`src/rtl/rf_pkg.sv`:
```
// Shared register-file write types and constants used by the writeback stage
// and the RF write-port arbiter.
package rf_pkg;

    localparam int RF_IDX_W  = 5;
    localparam int RF_DATA_W = 16;

    // Control opcodes shared with the writeback stage
    localparam logic [3:0] LOAD  = 4'b1100;
    localparam logic [3:0] STORE = 4'b1110;

    typedef struct packed {
        logic [RF_IDX_W-1:0]  index;
        logic [RF_DATA_W-1:0] data;
    } rf_write_t;

    typedef enum logic {
        ARB_RUN   = 1'b0,
        ARB_STALL = 1'b1
    } arb_state_t;

endpackage

```
`src/rtl/rf_arb_fifo.sv`:
```
// Small synchronous FIFO holding queued long-latency-unit RF writes; exposes
// per-entry valid/index so the arbiter can answer register hazard queries.
module rf_arb_fifo
    import rf_pkg::*;
#(
    parameter int DEPTH  = 2,
    parameter int IDX_W  = RF_IDX_W,
    parameter int DATA_W = RF_DATA_W
) (
    input  logic                   clk,
    input  logic                   rst_n,
    input  logic                   push,
    input  logic [IDX_W-1:0]       push_index,
    input  logic [DATA_W-1:0]      push_data,
    input  logic                   pop,
    output logic                   full,
    output logic                   empty,
    output logic [IDX_W-1:0]       head_index,
    output logic [DATA_W-1:0]      head_data,
    output logic [DEPTH-1:0]       entry_valid,
    output logic [DEPTH*IDX_W-1:0] entry_index
);

    localparam int PTR_W = $clog2(DEPTH);
    localparam int CNT_W = PTR_W + 1;

    logic [IDX_W-1:0]  index_mem [DEPTH];
    logic [DATA_W-1:0] data_mem  [DEPTH];
    logic [PTR_W-1:0]  rd_ptr;
    logic [PTR_W-1:0]  wr_ptr;
    logic [CNT_W-1:0]  count;

    // NOTE: storage is not reset; entry_valid alone decides which slots are live.
    always_ff @(posedge clk) begin
        if (push) begin
            index_mem[wr_ptr] <= push_index;
            data_mem[wr_ptr]  <= push_data;
        end
    end

    // NOTE: sequential state uses non-blocking assignments so every register
    // samples the pre-edge values of its neighbours.
    always_ff @(posedge clk) begin
        if (!rst_n) begin
            rd_ptr      <= '0;
            wr_ptr      <= '0;
            count       <= '0;
            entry_valid <= '0;
        end else begin
            if (pop) begin
                rd_ptr              <= rd_ptr + PTR_W'(1);
                entry_valid[rd_ptr] <= 1'b0;
            end
            if (push) begin
                wr_ptr              <= wr_ptr + PTR_W'(1);
                entry_valid[wr_ptr] <= 1'b1;
            end
            case ({push, pop})
                2'b10:   count <= count + CNT_W'(1);
                2'b01:   count <= count - CNT_W'(1);
                default: count <= count;
            endcase
        end
    end

    assign full       = (count == CNT_W'(DEPTH));
    assign empty      = (count == '0);
    assign head_index = index_mem[rd_ptr];
    assign head_data  = data_mem[rd_ptr];

    always_comb begin
        for (int i = 0; i < DEPTH; i++) begin
            entry_index[i*IDX_W +: IDX_W] = index_mem[i];
        end
    end

endmodule

```
`src/rtl/rf_write_arbiter.sv`:
```
// Shares the RF write port between writeback (always wins) and a queued
// long-latency unit. Define RF_ARB_BYPASS_EN to let an LU result skip an empty FIFO.
module rf_write_arbiter
    import rf_pkg::*;
#(
    parameter int IDX_W        = RF_IDX_W,
    parameter int DATA_W       = RF_DATA_W,
    parameter int QDEPTH       = 2,
    parameter int STARVE_LIMIT = 4
) (
    input  logic              clk,
    input  logic              rst_n,
    input  logic [IDX_W-1:0]  wb_index,
    input  logic [DATA_W-1:0] wb_data,
    input  logic              wb_en,
    input  logic              lu_valid,
    input  logic [IDX_W-1:0]  lu_index,
    input  logic [DATA_W-1:0] lu_data,
    output logic              lu_ready,
    output logic              wb_stall,
    input  logic [IDX_W-1:0]  pend_q_index,
    output logic              pend_hit,
    output logic              stall_violation,
    output logic [IDX_W-1:0]  write_index_rf,
    output logic [DATA_W-1:0] write_data_rf,
    output logic              write_en_rf
);

    localparam int AGE_W = $clog2(STARVE_LIMIT + 1);

    logic                    fifo_full;
    logic                    fifo_empty;
    logic [IDX_W-1:0]        head_index;
    logic [DATA_W-1:0]       head_data;
    logic [QDEPTH-1:0]       entry_valid;
    logic [QDEPTH*IDX_W-1:0] entry_index;
    logic                    push;
    logic                    pop;
    logic                    lu_direct;
    logic                    head_lost;
    logic [AGE_W-1:0]        age;
    arb_state_t              state;

`ifdef RF_ARB_BYPASS_EN
    assign lu_direct = lu_valid && !wb_en && fifo_empty;
`else
    assign lu_direct = 1'b0;
`endif

    assign lu_ready  = !fifo_full;
    assign push      = lu_valid && lu_ready && !lu_direct;
    assign pop       = !wb_en && !fifo_empty;
    assign head_lost = !fifo_empty && !pop;

    rf_arb_fifo #(
        .DEPTH  (QDEPTH),
        .IDX_W  (IDX_W),
        .DATA_W (DATA_W)
    ) u_fifo (
        .clk         (clk),
        .rst_n       (rst_n),
        .push        (push),
        .push_index  (lu_index),
        .push_data   (lu_data),
        .pop         (pop),
        .full        (fifo_full),
        .empty       (fifo_empty),
        .head_index  (head_index),
        .head_data   (head_data),
        .entry_valid (entry_valid),
        .entry_index (entry_index)
    );

    // NOTE: assign the default before the loop so no path leaves pend_hit
    // unassigned, which would otherwise infer a latch.
    always_comb begin
        pend_hit = 1'b0;
        for (int i = 0; i < QDEPTH; i++) begin
            if (entry_valid[i] && (entry_index[i*IDX_W +: IDX_W] == pend_q_index)) begin
                pend_hit = 1'b1;
            end
        end
    end

    // Starvation FSM: the age counter keeps running in STALL, only a pop ends it
    always_ff @(posedge clk) begin
        if (!rst_n) begin
            state           <= ARB_RUN;
            age             <= '0;
            stall_violation <= 1'b0;
        end else begin
            if (wb_en && (state == ARB_STALL)) begin
                stall_violation <= 1'b1;
            end
            if (fifo_empty || pop) begin
                age <= '0;
            end else if (age != AGE_W'(STARVE_LIMIT)) begin
                age <= age + AGE_W'(1);
            end
            case (state)
                ARB_RUN: begin
                    if (head_lost && (age == AGE_W'(STARVE_LIMIT - 1))) begin
                        state <= ARB_STALL;
                    end
                end
                ARB_STALL: begin
                    if (pop) begin
                        state <= ARB_RUN;
                    end
                end
                default: state <= ARB_RUN;
            endcase
        end
    end

    assign wb_stall = (state == ARB_STALL);

    always_ff @(posedge clk) begin
        if (!rst_n) begin
            write_en_rf    <= 1'b0;
            write_index_rf <= '0;
            write_data_rf  <= '0;
        end else begin
            write_en_rf <= wb_en || pop || lu_direct;
            if (wb_en) begin
                write_index_rf <= wb_index;
                write_data_rf  <= wb_data;
            end else if (pop) begin
                write_index_rf <= head_index;
                write_data_rf  <= head_data;
            end else if (lu_direct) begin
                write_index_rf <= lu_index;
                write_data_rf  <= lu_data;
            end
        end
    end

endmodule

```
`config.mk`:
```
export PLATFORM = ihp-sg13g2
export DESIGN_NAME = rf_write_arbiter
export DESIGN_NICKNAME = d
export VERILOG_FILES = /design/src/rtl/rf_pkg.sv /design/src/rtl/rf_arb_fifo.sv /design/src/rtl/rf_write_arbiter.sv
export SDC_FILE = /design/constraint.sdc
export NUM_CORES = 1
export LEC_CHECK = 0
export BUFFER_PORTS_ARGS = -buffer_cell sg13g2_buf_4
export CAP_MARGIN = 5
export CORE_UTILIZATION = 45
export DETAILED_ROUTE_END_ITERATION = 16
export PLACE_DENSITY_LB_ADDON = 0.08
export SYNTH_ARGS = -nofsm -noshare
export SYNTH_HDL_FRONTEND = slang
export SYNTH_SLANG_ARGS = --single-unit
```
`constraint.sdc`:
```
create_clock -name clk -period 1.49 [get_ports clk]
set_input_delay 0.149 -clock clk [delete_from_list [all_inputs] [get_ports clk]]
set_output_delay 0.149 -clock clk [all_outputs]
set_load 0.02 [all_outputs]
```
==> impl_table.tex, run 1 <==
\begin{tabular}{lr}
\hline
Metric & Value \\
\hline
\multicolumn{2}{l}{\textbf{Run status}} \\
\quad Result of the run & complete, but fails checks \\
\quad Failing checks & max-fanout violations \\
\multicolumn{2}{l}{\textbf{Synthesis}} \\
\quad Top-count cell post-synth & sg13g2\_dfrbpq\_1 \\
\quad Dominant register cell in the synthesized netlist & sg13g2\_dfrbpq\_1 \\
\quad Dominant combinational cell family by area after synthesis & multiplexers \\
\quad Top-area cell type share of the netlist area & 57.3\% \\
\quad Count of yosys warnings during synthesis & 1 \\
\quad Total standard cell area after synthesis & 6500 um\^{}2 \\
\quad Gate count of the mapped netlist & roughly 300 \\
\quad Flip-flop and latch count after synthesis & between 70 and 80 \\
\quad Share of synthesized cell area in and, or, nand and nor gates & 10.1\% \\
\quad Sequential fraction of the synthesis area & about 57\% \\
\quad Xor/xnor share of the synthesized area & approximately 2.9\% \\
\quad Number of distinct library cell variants in the gate-level netlist after synthesis & 29 \\
\quad Cell taking the most area after synthesis & sg13g2\_dfrbpq\_1 \\
\quad Top cells by area in the synthesized netlist & sg13g2\_dfrbpq\_1, sg13g2\_mux2\_1, sg13g2\_o21ai\_1, sg13g2\_nand2b\_1, sg13g2\_nand2\_1 \\
\quad Share of cell area taken by muxes after synthesis & roughly 18\% \\
\quad Synth cell count leaders & sg13g2\_dfrbpq\_1, sg13g2\_mux2\_1, sg13g2\_o21ai\_1 \\
\quad Share of the synthesized area in compound gates (AO/OA/AOI/OAI) & 7.26\% \\
\quad Synthesized area per cell & $\sim$21 um\^{}2 \\
\multicolumn{2}{l}{\textbf{Power}} \\
\quad Switching part of the total & 17.5\% \\
\quad Leak & 385 nW \\
\quad Total power density per cell area & 603 nW/um\^{}2 \\
\quad Worst-case vdd ir drop & $\sim$6000 uV \\
\quad Pint & 4.41 mW \\
\quad Part of the power in registers & 61.3\% \\
\quad Clock group share of total power & 25.1\% \\
\quad Net switching power & roughly 0.94 mW \\
\quad Relative contribution of combinational cells to total power & 13.6\% \\
\multicolumn{2}{l}{\textbf{Die}} \\
\quad I/O pin total & 77 \\
\quad Initial standard-cell utilization of the core & 46.4\% \\
\quad Die width & 155 um \\
\quad Total Die Area & about 24000 um\^{}2 \\
\quad Vertical extent of the die & roughly 160 um \\
\quad Number of well taps & 0 \\
\quad Std-Cell Core Area & 14000 um\^{}2 \\
\quad Number of core rows & 31 \\
\multicolumn{2}{l}{\textbf{Worst setup path}} \\
\quad Kind of critical path & flip-flop to output port \\
\quad Kind of cell with the highest combined delay on the critical path & simple AND/OR/NAND/NOR gates \\
\quad Crit path largest cell delay & 0.21 ns \\
\quad Category of the worst setup path capture point & output port \\
\quad Arrival time reported for the critical path endpoint & approximately 1.1 ns \\
\quad Ordered list of cells on the worst path & xor2\_1 > nor4\_1 > nand3\_1 > nand2\_1 > buf\_4 \\
\quad Critical Path Start Type & flip-flop \\
\quad Biggest fanout along the worst timing path & 3 \\
\quad CP max stage cell & sg13g2\_dfrbpq\_1 \\
\quad Count of buffer and inverter cells on the critical path & 1 \\
\quad Data required time at the worst endpoint & between 1 and 1.5 ns \\
\multicolumn{2}{l}{\textbf{Cells and area}} \\
\quad Fill cell count & between 700 and 800 \\
\quad Number of standard cells in the layout, taps in and fillers out & 506 \\
\quad Fraction of final layout cells sized beyond drive strength 1 & 20.9\% \\
\quad Inserted Diodes & 0 \\
\quad Area growth from synthesis to layout & 36.4\% \\
\quad Nets & approximately 560 \\
\multicolumn{2}{l}{\textbf{Placed design}} \\
\quad Placed cells & 464 \\
\quad Last weighted congestion value of the routability-driven placer & roughly 0.49 \\
\quad Detailed-placement wirelength estimate & 9.00 mm \\
\quad IO Port Bufs & 76 \\
\multicolumn{2}{l}{\textbf{Timing}} \\
\quad Maximum clock frequency & 782 MHz \\
\quad Max-slew headroom at the worst pin & 85.0\% \\
\quad Number of max-fanout violations in the final report & 1 \\
\quad Min Clock Period, post-route & 1.28 ns \\
\quad Number of endpoints failing setup at the final stage & 0 \\
\quad Post-route fraction of the period consumed by the critical path & 85.8\% \\
\quad Count of final max-slew check failures & 0 \\
\quad Unrepaired setup endpoints after global routing & no \\
\quad Sum of negative setup slack & 0 ns \\
\quad Count of final hold-check violations & 0 \\
\quad Actual transition at the worst max-transition pin & between 0.3 and 0.4 ns \\
\quad Worst Clk Skew & 0.00347 ns \\
\multicolumn{2}{l}{\textbf{Drt}} \\
\quad Routed length on Metal2 & 5.94 mm \\
\quad Overall routed net length & approximately 11 mm \\
\quad DR vias/cell & 5.00 \\
\quad Metal4 routed WL & 86 um \\
\quad Routed wl Metal3 & 5.43 mm \\
\quad Average detailed-routed wire length per instance & about 23 um \\
\quad Post-detailed-route DRC marker count & 0 \\
\quad Antenna-violating nets left & 0 \\
\quad Number of optimization iterations in the first detailed-route pass & 4 \\
\quad 1st-iter DRT viols & 104 \\
\quad Highest metal layer with signal wires & Metal4 \\
\quad Overall via count from detail\_route & between 2000 and 3000 \\
\multicolumn{2}{l}{\textbf{Min path}} \\
\quad Class of the most critical hold timing path & input pin to flip-flop \\
\multicolumn{2}{l}{\textbf{Clock tree}} \\
\quad Clock latency reported for the late side of the worst-skew pair & between 0.3 and 0.4 ns \\
\quad Number of sinks on the clock net & 76 \\
\quad CTS clk-pin slew, worst paths & 0.03 ns \\
\quad Bufs on Longest Clock Path & 2 \\
\quad Number of gates resized after CTS & 0 \\
\quad H-tree depth & 4 \\
\quad Clock Root Buffer & sg13g2\_buf\_4 \\
\quad Number of buffers created by CTS & 17 \\
\quad CTS tree & done \\
\multicolumn{2}{l}{\textbf{GRT}} \\
\quad Number of antenna violations at the first check in global routing & 0 \\
\quad Total GRT Usage & under 10\% \\
\quad Number of global-route vias before repair & 2716 \\
\quad Pin count of the biggest net entering global routing & 17 \\
\quad First-pass GRT wire length & 17.8 mm \\
\quad Gr ovfl total & 0 \\
\multicolumn{2}{l}{\textbf{Run}} \\
\quad Max-cap violation count & 0 \\
\hline
\end{tabular}
kinds of logic (layout without fill, tap and decap cells):
kind of cell | Yosys count | in the layout
AOI/OAI and AO/OA | 52 | 52
xor gates and xnor gates | 13 | 13
buffers and inverters | 21 | 149
DFF | 76 | 76
muxes | 65 | 65
other | 1 | 76
and+or+nand+nor | 75 | 75
area by class of cell:
cell class	instances	area, um^2	area share, %
repair buffers	124	1660	18.7
tie cells	76	552	6.22
inverters	4	23.6	0.266
multi-input cells	205	2500	28.2
clock buffers	17	392	4.42
clock inverters	4	21.8	0.246
flip-flops and latches	76	3720	42.0
cell usage in the layout (no fill, tap or decap), types with 9 or more instances in the layout:
master                 n
sg13g2_dlygate4sd3_1  21
sg13g2_dfrbpq_1       76
sg13g2_o21ai_1        45
sg13g2_buf_8          16
sg13g2_nand2_1        27
sg13g2_nand2b_1       22
sg13g2_tiehi          76
sg13g2_xor2_1          9
sg13g2_buf_1          22
sg13g2_buf_4          78
sg13g2_mux2_1         63
power by group through the flow:
stage | logic, mW | registers, mW | clock network (mW)
5_1_grt | 0.795 | 3.31 | 1.47
6_report | 0.725 | 3.28 | 1.35
4_1_cts | 0.715 | 3.28 | 1.38
2_1_floorplan | 0.442 | 3.30 | 0
3_5_place_dp | 0.691 | 3.31 | 0
3_3_place_gp | 0.687 | 3.30 | 0
through the flow:
| step | area, um^2 | hold slack [ns] | util, % | setup slack, ns | total power, mW |
|---|---|---|---|---|---|
| 3_3_place_gp | 8110 | 0.273 | 57.9 | 0.311 | 3.99 |
| 4_1_cts | 8700 | 0.000198 | 62.1 | 0.199 | 5.38 |
| 3_5_place_dp | 8110 | 0.279 | 57.9 | 0.270 | 4.00 |
| 5_1_grt | 8870 | 0.00248 | 63.3 | 0.115 | 5.57 |
| 2_1_floorplan | 7040 | 0.239 | - | 0.546 | 3.74 |
| 6_report | 8870 | 0.0224 | 63.3 | 0.212 | 5.35 |
worst paths after layout:
path                                              from  slack [ns]                     to  cells past startpoint
worst max register to register         u_fifo.count[0]        0.27  u_fifo.data_mem[0][0]                      5
worst min register to register        write_data_rf[6]        0.29       write_data_rf[6]                      2
worst min-delay path                        lu_data[1]        0.02  u_fifo.data_mem[0][1]                      2
worst max-delay path            u_fifo.index_mem[1][1]        0.21               pend_hit                      5
worst register-to-register path: stages, from the launching register on:
cell and delay [ns]:
sg13g2_dfrbpq_1 0.25, sg13g2_nand2b_2 0.14, sg13g2_nand2_2 0.07, sg13g2_nor2_2 0.23, sg13g2_buf_2 0.21, sg13g2_mux2_2 0.20
sequential cells by signal (all words and copies together), names as in the netlist, named ones only:
name	count
write_en_rf	1
age	3
write_index_rf	5
write_data_rf	16
u_fifo.data_mem	32
u_fifo.entry_valid	2
u_fifo.wr_ptr	1
u_fifo.index_mem	10
stall_violation	1
u_fifo.rd_ptr	1
wb_stall	1
u_fifo.count	2
what timing repair did:
item                      CTS  global route
hold buffers               11            10
hold endpoints to repair   12            19
setup buffers               0             0
metal layers:
metal / track usage [%] / vias to the layer above
Metal1: - / 1443
Metal2: 15.9 / 1068
Metal3: 11.7 / 21
Metal4: 0 / 0
Metal5: 0 / -
(Power assumes the default switching activity.)
==> inputs of run 2 (changes only) <==
- clock period: 1.49 -> 1.24 ns (I/O delays scaled with it)
==> impl_table.tex, run 2 (synthesis results as in run 1) <==
\begin{tabular}{lr}
\hline
Metric & Value \\
\hline
\multicolumn{2}{l}{\textbf{Die}} \\
\quad Std-Cell Core Area & 14000 um\^{}2 \\
\quad I/O pin total & 77 \\
\quad Number of well taps & 0 \\
\quad Initial standard-cell utilization of the core & a little under half \\
\quad Die width & 155 um \\
\quad Vertical extent of the die & 155 um \\
\quad Total Die Area & 24100 um\^{}2 \\
\quad Number of core rows & 31 \\
\multicolumn{2}{l}{\textbf{Placed design}} \\
\quad Setup slack after placement & 0.112 ns \\
\quad Detailed-placement wirelength estimate & 9.19 mm \\
\quad Last weighted congestion value of the routability-driven placer & 0.487 \\
\quad IO Port Bufs & 76 \\
\quad Total placed instance area & 8140 um\^{}2 \\
\multicolumn{2}{l}{\textbf{Cells and area}} \\
\quad Area growth from synthesis to layout & 38.3\% \\
\quad Leading cell type in the layout, fill and taps excluded & sg13g2\_buf\_4 \\
\quad Nets & 563 \\
\quad Most frequent cells in the layout & sg13g2\_buf\_4, sg13g2\_tiehi, sg13g2\_dfrbpq\_1 \\
\quad Fraction of final layout cells sized beyond drive strength 1 & 23.2\% \\
\quad Post-route core utilization & $\sim$64\% \\
\quad Largest regs & u\_fifo.data\_mem (32), write\_data\_rf (16), u\_fifo.index\_mem (10) \\
\quad Max FFs per register & 32 \\
\quad Inserted Diodes & 0 \\
\quad Most flop-heavy register & u\_fifo.data\_mem \\
\quad Finished Cell Area & 8990 um\^{}2 \\
\multicolumn{2}{l}{\textbf{Timing}} \\
\quad Worst Clk Skew & 0.00338 ns \\
\quad Maximum clock frequency & $\sim$860 MHz \\
\quad Number of max-fanout violations in the final report & 1 \\
\quad Post-route fraction of the period consumed by the critical path & 94.2\% \\
\quad Count of final max-slew check failures & 0 \\
\quad Count of final hold-check violations & 0 \\
\quad Setup ws final & 0.0715 ns \\
\quad Worst Hold Slack & 0.0509 ns \\
\quad Number of endpoints failing setup at the final stage & 0 \\
\quad Max-slew headroom at the worst pin & 90.3\% \\
\quad Actual transition at the worst max-transition pin & 0.243 ns \\
\quad Min Clock Period, post-route & 1.17 ns \\
\multicolumn{2}{l}{\textbf{Drt}} \\
\quad Routed wl Metal3 & 5.33 mm \\
\quad Overall routed net length & 11.7 mm \\
\quad Routed length on Metal2 & between 6 and 7 mm \\
\quad 1st-iter DRT viols & 67 \\
\quad Post-detailed-route DRC marker count & 0 \\
\quad DR vias/cell & between 5 and 6 \\
\quad Antenna-violating nets left & 0 \\
\quad Number of optimization iterations in the first detailed-route pass & 4 \\
\quad Metal4 routed WL & 152 um \\
\quad Average detailed-routed wire length per instance & approximately 23 um \\
\quad Overall via count from detail\_route & about 2600 \\
\multicolumn{2}{l}{\textbf{Run status}} \\
\quad Failing checks & max-fanout violations \\
\quad Result of the run & complete, but fails checks \\
\multicolumn{2}{l}{\textbf{Min path}} \\
\quad Class of the most critical hold timing path & input pin to flip-flop \\
\quad Startpoint of the tightest hold check path & wb\_data[4] \\
\multicolumn{2}{l}{\textbf{Worst setup path}} \\
\quad CP max stage cell & sg13g2\_dfrbpq\_2 \\
\quad Category of the worst setup path capture point & output port \\
\quad Data required time at the worst endpoint & 1.12 ns \\
\quad Biggest fanout along the worst timing path & 2 \\
\quad Crit path largest cell delay & 0.18 ns \\
\quad Arrival time reported for the critical path endpoint & 1.04 ns \\
\quad Critical Path Start Type & flip-flop \\
\quad Worst reg2reg path startpoint & u\_fifo.count[0] \\
\quad Start point of the critical path & u\_fifo.index\_mem[1][0] \\
\quad Kind of critical path & flip-flop to output port \\
\quad Ordered list of cells on the worst path & xor2\_1 > nor4\_2 > nand3\_1 > nand2\_2 > buf\_8 \\
\multicolumn{2}{l}{\textbf{Power}} \\
\quad Overall power of the completed layout & 6.47 mW \\
\quad Total power density per cell area & between 700 and 800 nW/um\^{}2 \\
\quad Worst-case vdd ir drop & 9970 uV \\
\quad Leak & between 300 and 400 nW \\
\multicolumn{2}{l}{\textbf{Clock tree}} \\
\quad H-tree depth & 4 \\
\quad CTS tree & done \\
\quad Clock latency reported for the late side of the worst-skew pair & 0.33 ns \\
\quad Number of sinks on the clock net & between 70 and 80 \\
\quad CTS clk-pin slew, worst paths & approximately 0.030 ns \\
\quad Number of buffers created by CTS & 17 \\
\quad Bufs on Longest Clock Path & 2 \\
\quad Clock Root Buffer & sg13g2\_buf\_4 \\
\multicolumn{2}{l}{\textbf{GRT}} \\
\quad First-pass GRT wire length & 18.5 mm \\
\quad Pin count of the biggest net entering global routing & 17 \\
\quad Total GRT Usage & 6.94\% \\
\quad Number of antenna violations at the first check in global routing & 0 \\
\quad Gr ovfl total & 0 \\
\quad Number of global-route vias before repair & around 2800 \\
\multicolumn{2}{l}{\textbf{Run}} \\
\quad Max-cap violation count & 0 \\
\hline
\end{tabular}
## run 2: changes by cell type in the layout (fill, tap and decap cells not counted), sizes merged
| cell | change |
|---|---|
| buf | +7 |
| dlygate4sd3 | +1 |
## run 2: layer usage
layer | up-vias | GRT usage, % | part of all wire (%)
Metal1 | 1443 | - | -
Metal2 | 1136 | 16.9 | 53
Metal3 | 23 | 11.5 | 46
Metal4 | 0 | 0 | 1.3
Metal5 | - | 0 | 0
## run 2: path summary, 6_finish.rpt
check | end | slack, ns | cells after the start
hold reg to reg | write_data_rf[2] | 0.28 | 2
setup reg to reg | u_fifo.index_mem[1][0] | 0.11 | 5
setup / recovery | pend_hit | 0.07 | 5
hold / removal | write_data_rf[4] | 0.05 | 4
## run 2: cell type report
class	count	area, um^2
clock buffers	17	392
clock inverters	4	21.8
fillers	678	5020
inverters	4	23.6
multi-input cells	205	2520
flip-flops and latches	76	3730
tie cells	76	552
repair buffers	132	1750
## run 2: report_power, final
part / total [mW] / switching, mW / internal [mW]
registers: 3.94 / 0.148 / 3.80
logic: 0.908 / 0.355 / 0.552
clock network: 1.62 / 0.638 / 0.980
total: 6.47 / 1.14 / 5.33
## run 2: what timing repair did
action                                  in CTS  in global routing
resized for setup                            0                 10
endpoints found under the setup margin       0                  1
hold endpoints to repair                    44                  0
hold buffers                                22                  0
setup buffers                                0                  4
## run 2: per-stage QoR
| step | setup TNS [ns] | std cells |
|---|---|---|
| global route | -0.0270 | 514 |
| floorplan | 0 | 378 |
| CTS | 0 | 510 |
| detailed placement | 0 | 467 |
| global placement | 0 | 467 |
| finish | 0 | 514 |
## run 2: worst max-delay path, delay by kind of cell (launching register included)
kind	cells	cell delay [ns]
xor+xnor	1	0.11
flops	1	0.18
buf+inv	1	0.08
simple gates	3	0.35
==> inputs of run 3 (changes only) <==
==> constraint.sdc (replaced) <==
create_clock -name clk -period 1.24 [get_ports clk]
set_input_delay 0.062 -clock clk [delete_from_list [all_inputs] [get_ports clk]]
set_output_delay 0.062 -clock clk [all_outputs]
set_load 0.02 [all_outputs]
==> impl_table.tex, run 3 (synthesis results as in run 1) <==
\begin{tabular}{lr}
\hline
Metric & Value \\
\hline
\multicolumn{2}{l}{\textbf{Clock tree}} \\
\quad Bufs on Longest Clock Path & 2 \\
\quad Clock latency reported for the late side of the worst-skew pair & 0.33 ns \\
\quad H-tree depth & 4 \\
\quad CTS tree & done \\
\quad CTS clk-pin slew, worst paths & 0.03 ns \\
\quad Clock Root Buffer & sg13g2\_buf\_4 \\
\quad Number of sinks on the clock net & 76 \\
\quad Number of buffers created by CTS & 17 \\
\multicolumn{2}{l}{\textbf{Timing}} \\
\quad Number of max-fanout violations in the final report & 1 \\
\quad Worst Clk Skew & 0.00375 ns \\
\quad Count of final hold-check violations & 0 \\
\quad Actual transition at the worst max-transition pin & 0.204 ns \\
\quad Setup ws final & 0.0808 ns \\
\quad Count of final max-slew check failures & 0 \\
\quad Maximum clock frequency & 863 MHz \\
\quad Max-slew headroom at the worst pin & 91.9\% \\
\quad Min Clock Period, post-route & 1.16 ns \\
\quad Sum of negative setup slack & 0 ns \\
\quad Post-route fraction of the period consumed by the critical path & slightly above 90\% \\
\quad Number of endpoints failing setup at the final stage & 0 \\
\multicolumn{2}{l}{\textbf{Worst setup path}} \\
\quad Critical Path Start Type & flip-flop \\
\quad Count of buffer and inverter cells on the critical path & 2 \\
\quad Reg2reg setup slack & 0.08 ns \\
\quad Ordered list of cells on the worst path & nand2b\_2 > nand3\_1 > buf\_1 > buf\_1 > mux2\_1 \\
\quad Kind of critical path & flip-flop to flip-flop \\
\quad Worst reg2reg path startpoint & u\_fifo.count[0] \\
\quad Category of the worst setup path capture point & flip-flop \\
\quad Logic depth of the worst register-to-register path & 5 \\
\quad Kind of cell with the highest combined delay on the critical path & buffers and inverters \\
\quad Arrival time reported for the critical path endpoint & between 1 and 1.5 ns \\
\quad Stages on the worst setup path & 5 \\
\quad Data required time at the worst endpoint & 1.45 ns \\
\quad Most numerous cell on the critical path & sg13g2\_buf\_1 \\
\quad Biggest fanout along the worst timing path & 7 \\
\quad CP max stage cell & sg13g2\_dfrbpq\_1 \\
\quad FF-to-FF End & u\_fifo.data\_mem[1][3] \\
\quad Crit path largest cell delay & 0.24 ns \\
\multicolumn{2}{l}{\textbf{GRT}} \\
\quad Number of antenna violations at the first check in global routing & 0 \\
\quad Gr ovfl total & 0 \\
\quad Total GRT Usage & under 10\% \\
\quad Pin count of the biggest net entering global routing & 17 \\
\quad Metal2 Use GR & 17.1\% \\
\quad Global route hottest layer & Metal2 \\
\quad Number of global-route vias before repair & 2884 \\
\quad Metal4 usage in global routing & 0\% \\
\quad First-pass GRT wire length & 18.5 mm \\
\quad Metal3 track demand over resource & 11.4\% \\
\multicolumn{2}{l}{\textbf{Cells and area}} \\
\quad Fraction of final layout cells sized beyond drive strength 1 & between 20\% and 30\% \\
\quad Largest regs & u\_fifo.data\_mem (32), write\_data\_rf (16), u\_fifo.index\_mem (10) \\
\quad Finished Cell Area & a little over 9000 um\^{}2 \\
\quad Max FFs per register & 32 \\
\quad Most flop-heavy register & u\_fifo.data\_mem \\
\quad Multi-input gate area & about 2500 um\^{}2 \\
\quad Fill cell count & 678 \\
\quad Nets & between 500 and 600 \\
\quad Most frequent cells in the layout & sg13g2\_buf\_4, sg13g2\_dfrbpq\_1, sg13g2\_tiehi \\
\quad Post-route core utilization & 66.0\% \\
\quad Leading cell type in the layout, fill and taps excluded & sg13g2\_buf\_4 \\
\quad Area taken by flip-flops and latches & 3720 um\^{}2 \\
\quad Number of standard cells in the layout, taps in and fillers out & 528 \\
\quad Inserted Diodes & 0 \\
\quad Area growth from synthesis to layout & 42.1\% \\
\multicolumn{2}{l}{\textbf{Placed design}} \\
\quad Placed cells & 465 \\
\quad Detailed-placement wirelength estimate & 8.86 mm \\
\quad Last weighted congestion value of the routability-driven placer & 0.487 \\
\quad Total placed instance area & 8110 um\^{}2 \\
\quad Setup slack after placement & 0.112 ns \\
\quad IO Port Bufs & 76 \\
\multicolumn{2}{l}{\textbf{Run}} \\
\quad Max-cap violation count & 0 \\
\multicolumn{2}{l}{\textbf{Drt}} \\
\quad Post-detailed-route DRC marker count & 0 \\
\quad Average detailed-routed wire length per instance & 22.2 um \\
\quad DR vias/cell & around 4.9 \\
\quad Number of optimization iterations in the first detailed-route pass & 4 \\
\quad 1st-iter DRT viols & around 100 \\
\quad Overall routed net length & 11.7 mm \\
\quad Overall via count from detail\_route & 2573 \\
\quad Antenna-violating nets left & 0 \\
\multicolumn{2}{l}{\textbf{Min path}} \\
\quad Destination of the worst hold path & write\_index\_rf[2] \\
\quad Depth of the worst hold-timing path & 4 \\
\quad Startpoint of the tightest hold check path & wb\_index[2] \\
\quad Class of the most critical hold timing path & input pin to flip-flop \\
\multicolumn{2}{l}{\textbf{Die}} \\
\quad Die width & 155 um \\
\quad Std-Cell Core Area & 14000 um\^{}2 \\
\quad Number of core rows & 31 \\
\quad Initial standard-cell utilization of the core & between 40\% and 50\% \\
\quad Total Die Area & approximately 24000 um\^{}2 \\
\quad Number of well taps & 0 \\
\quad Vertical extent of the die & 155 um \\
\quad I/O pin total & 77 \\
\multicolumn{2}{l}{\textbf{Power}} \\
\quad Leak & around 370 nW \\
\quad Total power density per cell area & 701 nW/um\^{}2 \\
\quad Worst-case vdd ir drop & between 5000 and 6000 uV \\
\multicolumn{2}{l}{\textbf{Run status}} \\
\quad Failing checks & max-fanout violations \\
\quad Result of the run & complete, but fails checks \\
\hline
\end{tabular}
[run 3: cell count changes in the layout (fill, tap and decap cells not counted), sizes merged]
cell	change
dlygate4sd3	+20
buf	-6
[run 3: layer usage]
layer	routed length (um)	vias up	share of wire, %
Metal2	6380	1092	54
Metal5	0	-	0
Metal4	12	0	0.10
Metal1	-	1471	-
Metal3	5320	10	45
[run 3: what timing repair did]
item | in CTS | in global routing
setup buffers | 0 | 0
endpoints found under the setup margin | 0 | 3
hold buffers | 42 | 0
endpoints found under the hold margin | 67 | 0
resized for setup | 0 | 3
[run 3: layout make-up]
type                    instances  area share (%)
clock buffers                  17            4.24
clock inverters                 4           0.236
inverters                       4           0.255
multi-input cells             205            27.3
flip-flops and latches         76            40.3
tie cells                      76            5.97
repair buffers                146            21.7
[run 3: worst max-delay path by stage]
stage                                      start                endpoint
after floorplan                  u_fifo.count[0]  u_fifo.index_mem[0][1]
after global placement           u_fifo.count[0]   u_fifo.data_mem[1][7]
after detailed placement         u_fifo.count[0]   u_fifo.data_mem[1][4]
after CTS                 u_fifo.index_mem[1][2]                pend_hit
after global routing      u_fifo.index_mem[1][2]                pend_hit
final                            u_fifo.count[0]   u_fifo.data_mem[1][3]
[run 3: worst min-delay path, stage by stage]
cell             delay (ns)
sg13g2_buf_4           0.05
sg13g2_nand2b_1        0.07
sg13g2_o21ai_1         0.06
sg13g2_o21ai_1         0.06
[run 3: metrics by stage]
stage | hold WS (ns) | power [mW]
after floorplan | 0.152 | 4.49
after global placement | 0.238 | 4.79
after detailed placement | 0.240 | 4.80
after CTS | 0.00133 | 6.51
after global routing | 0.0157 | 6.75
final | 0.00798 | 6.47
[run 3: power breakdown]
group          switching, mW  internal [mW]
Combinational          0.347          0.572
Clock                  0.634          0.981
Sequential             0.153           3.79
Total                   1.13           5.34
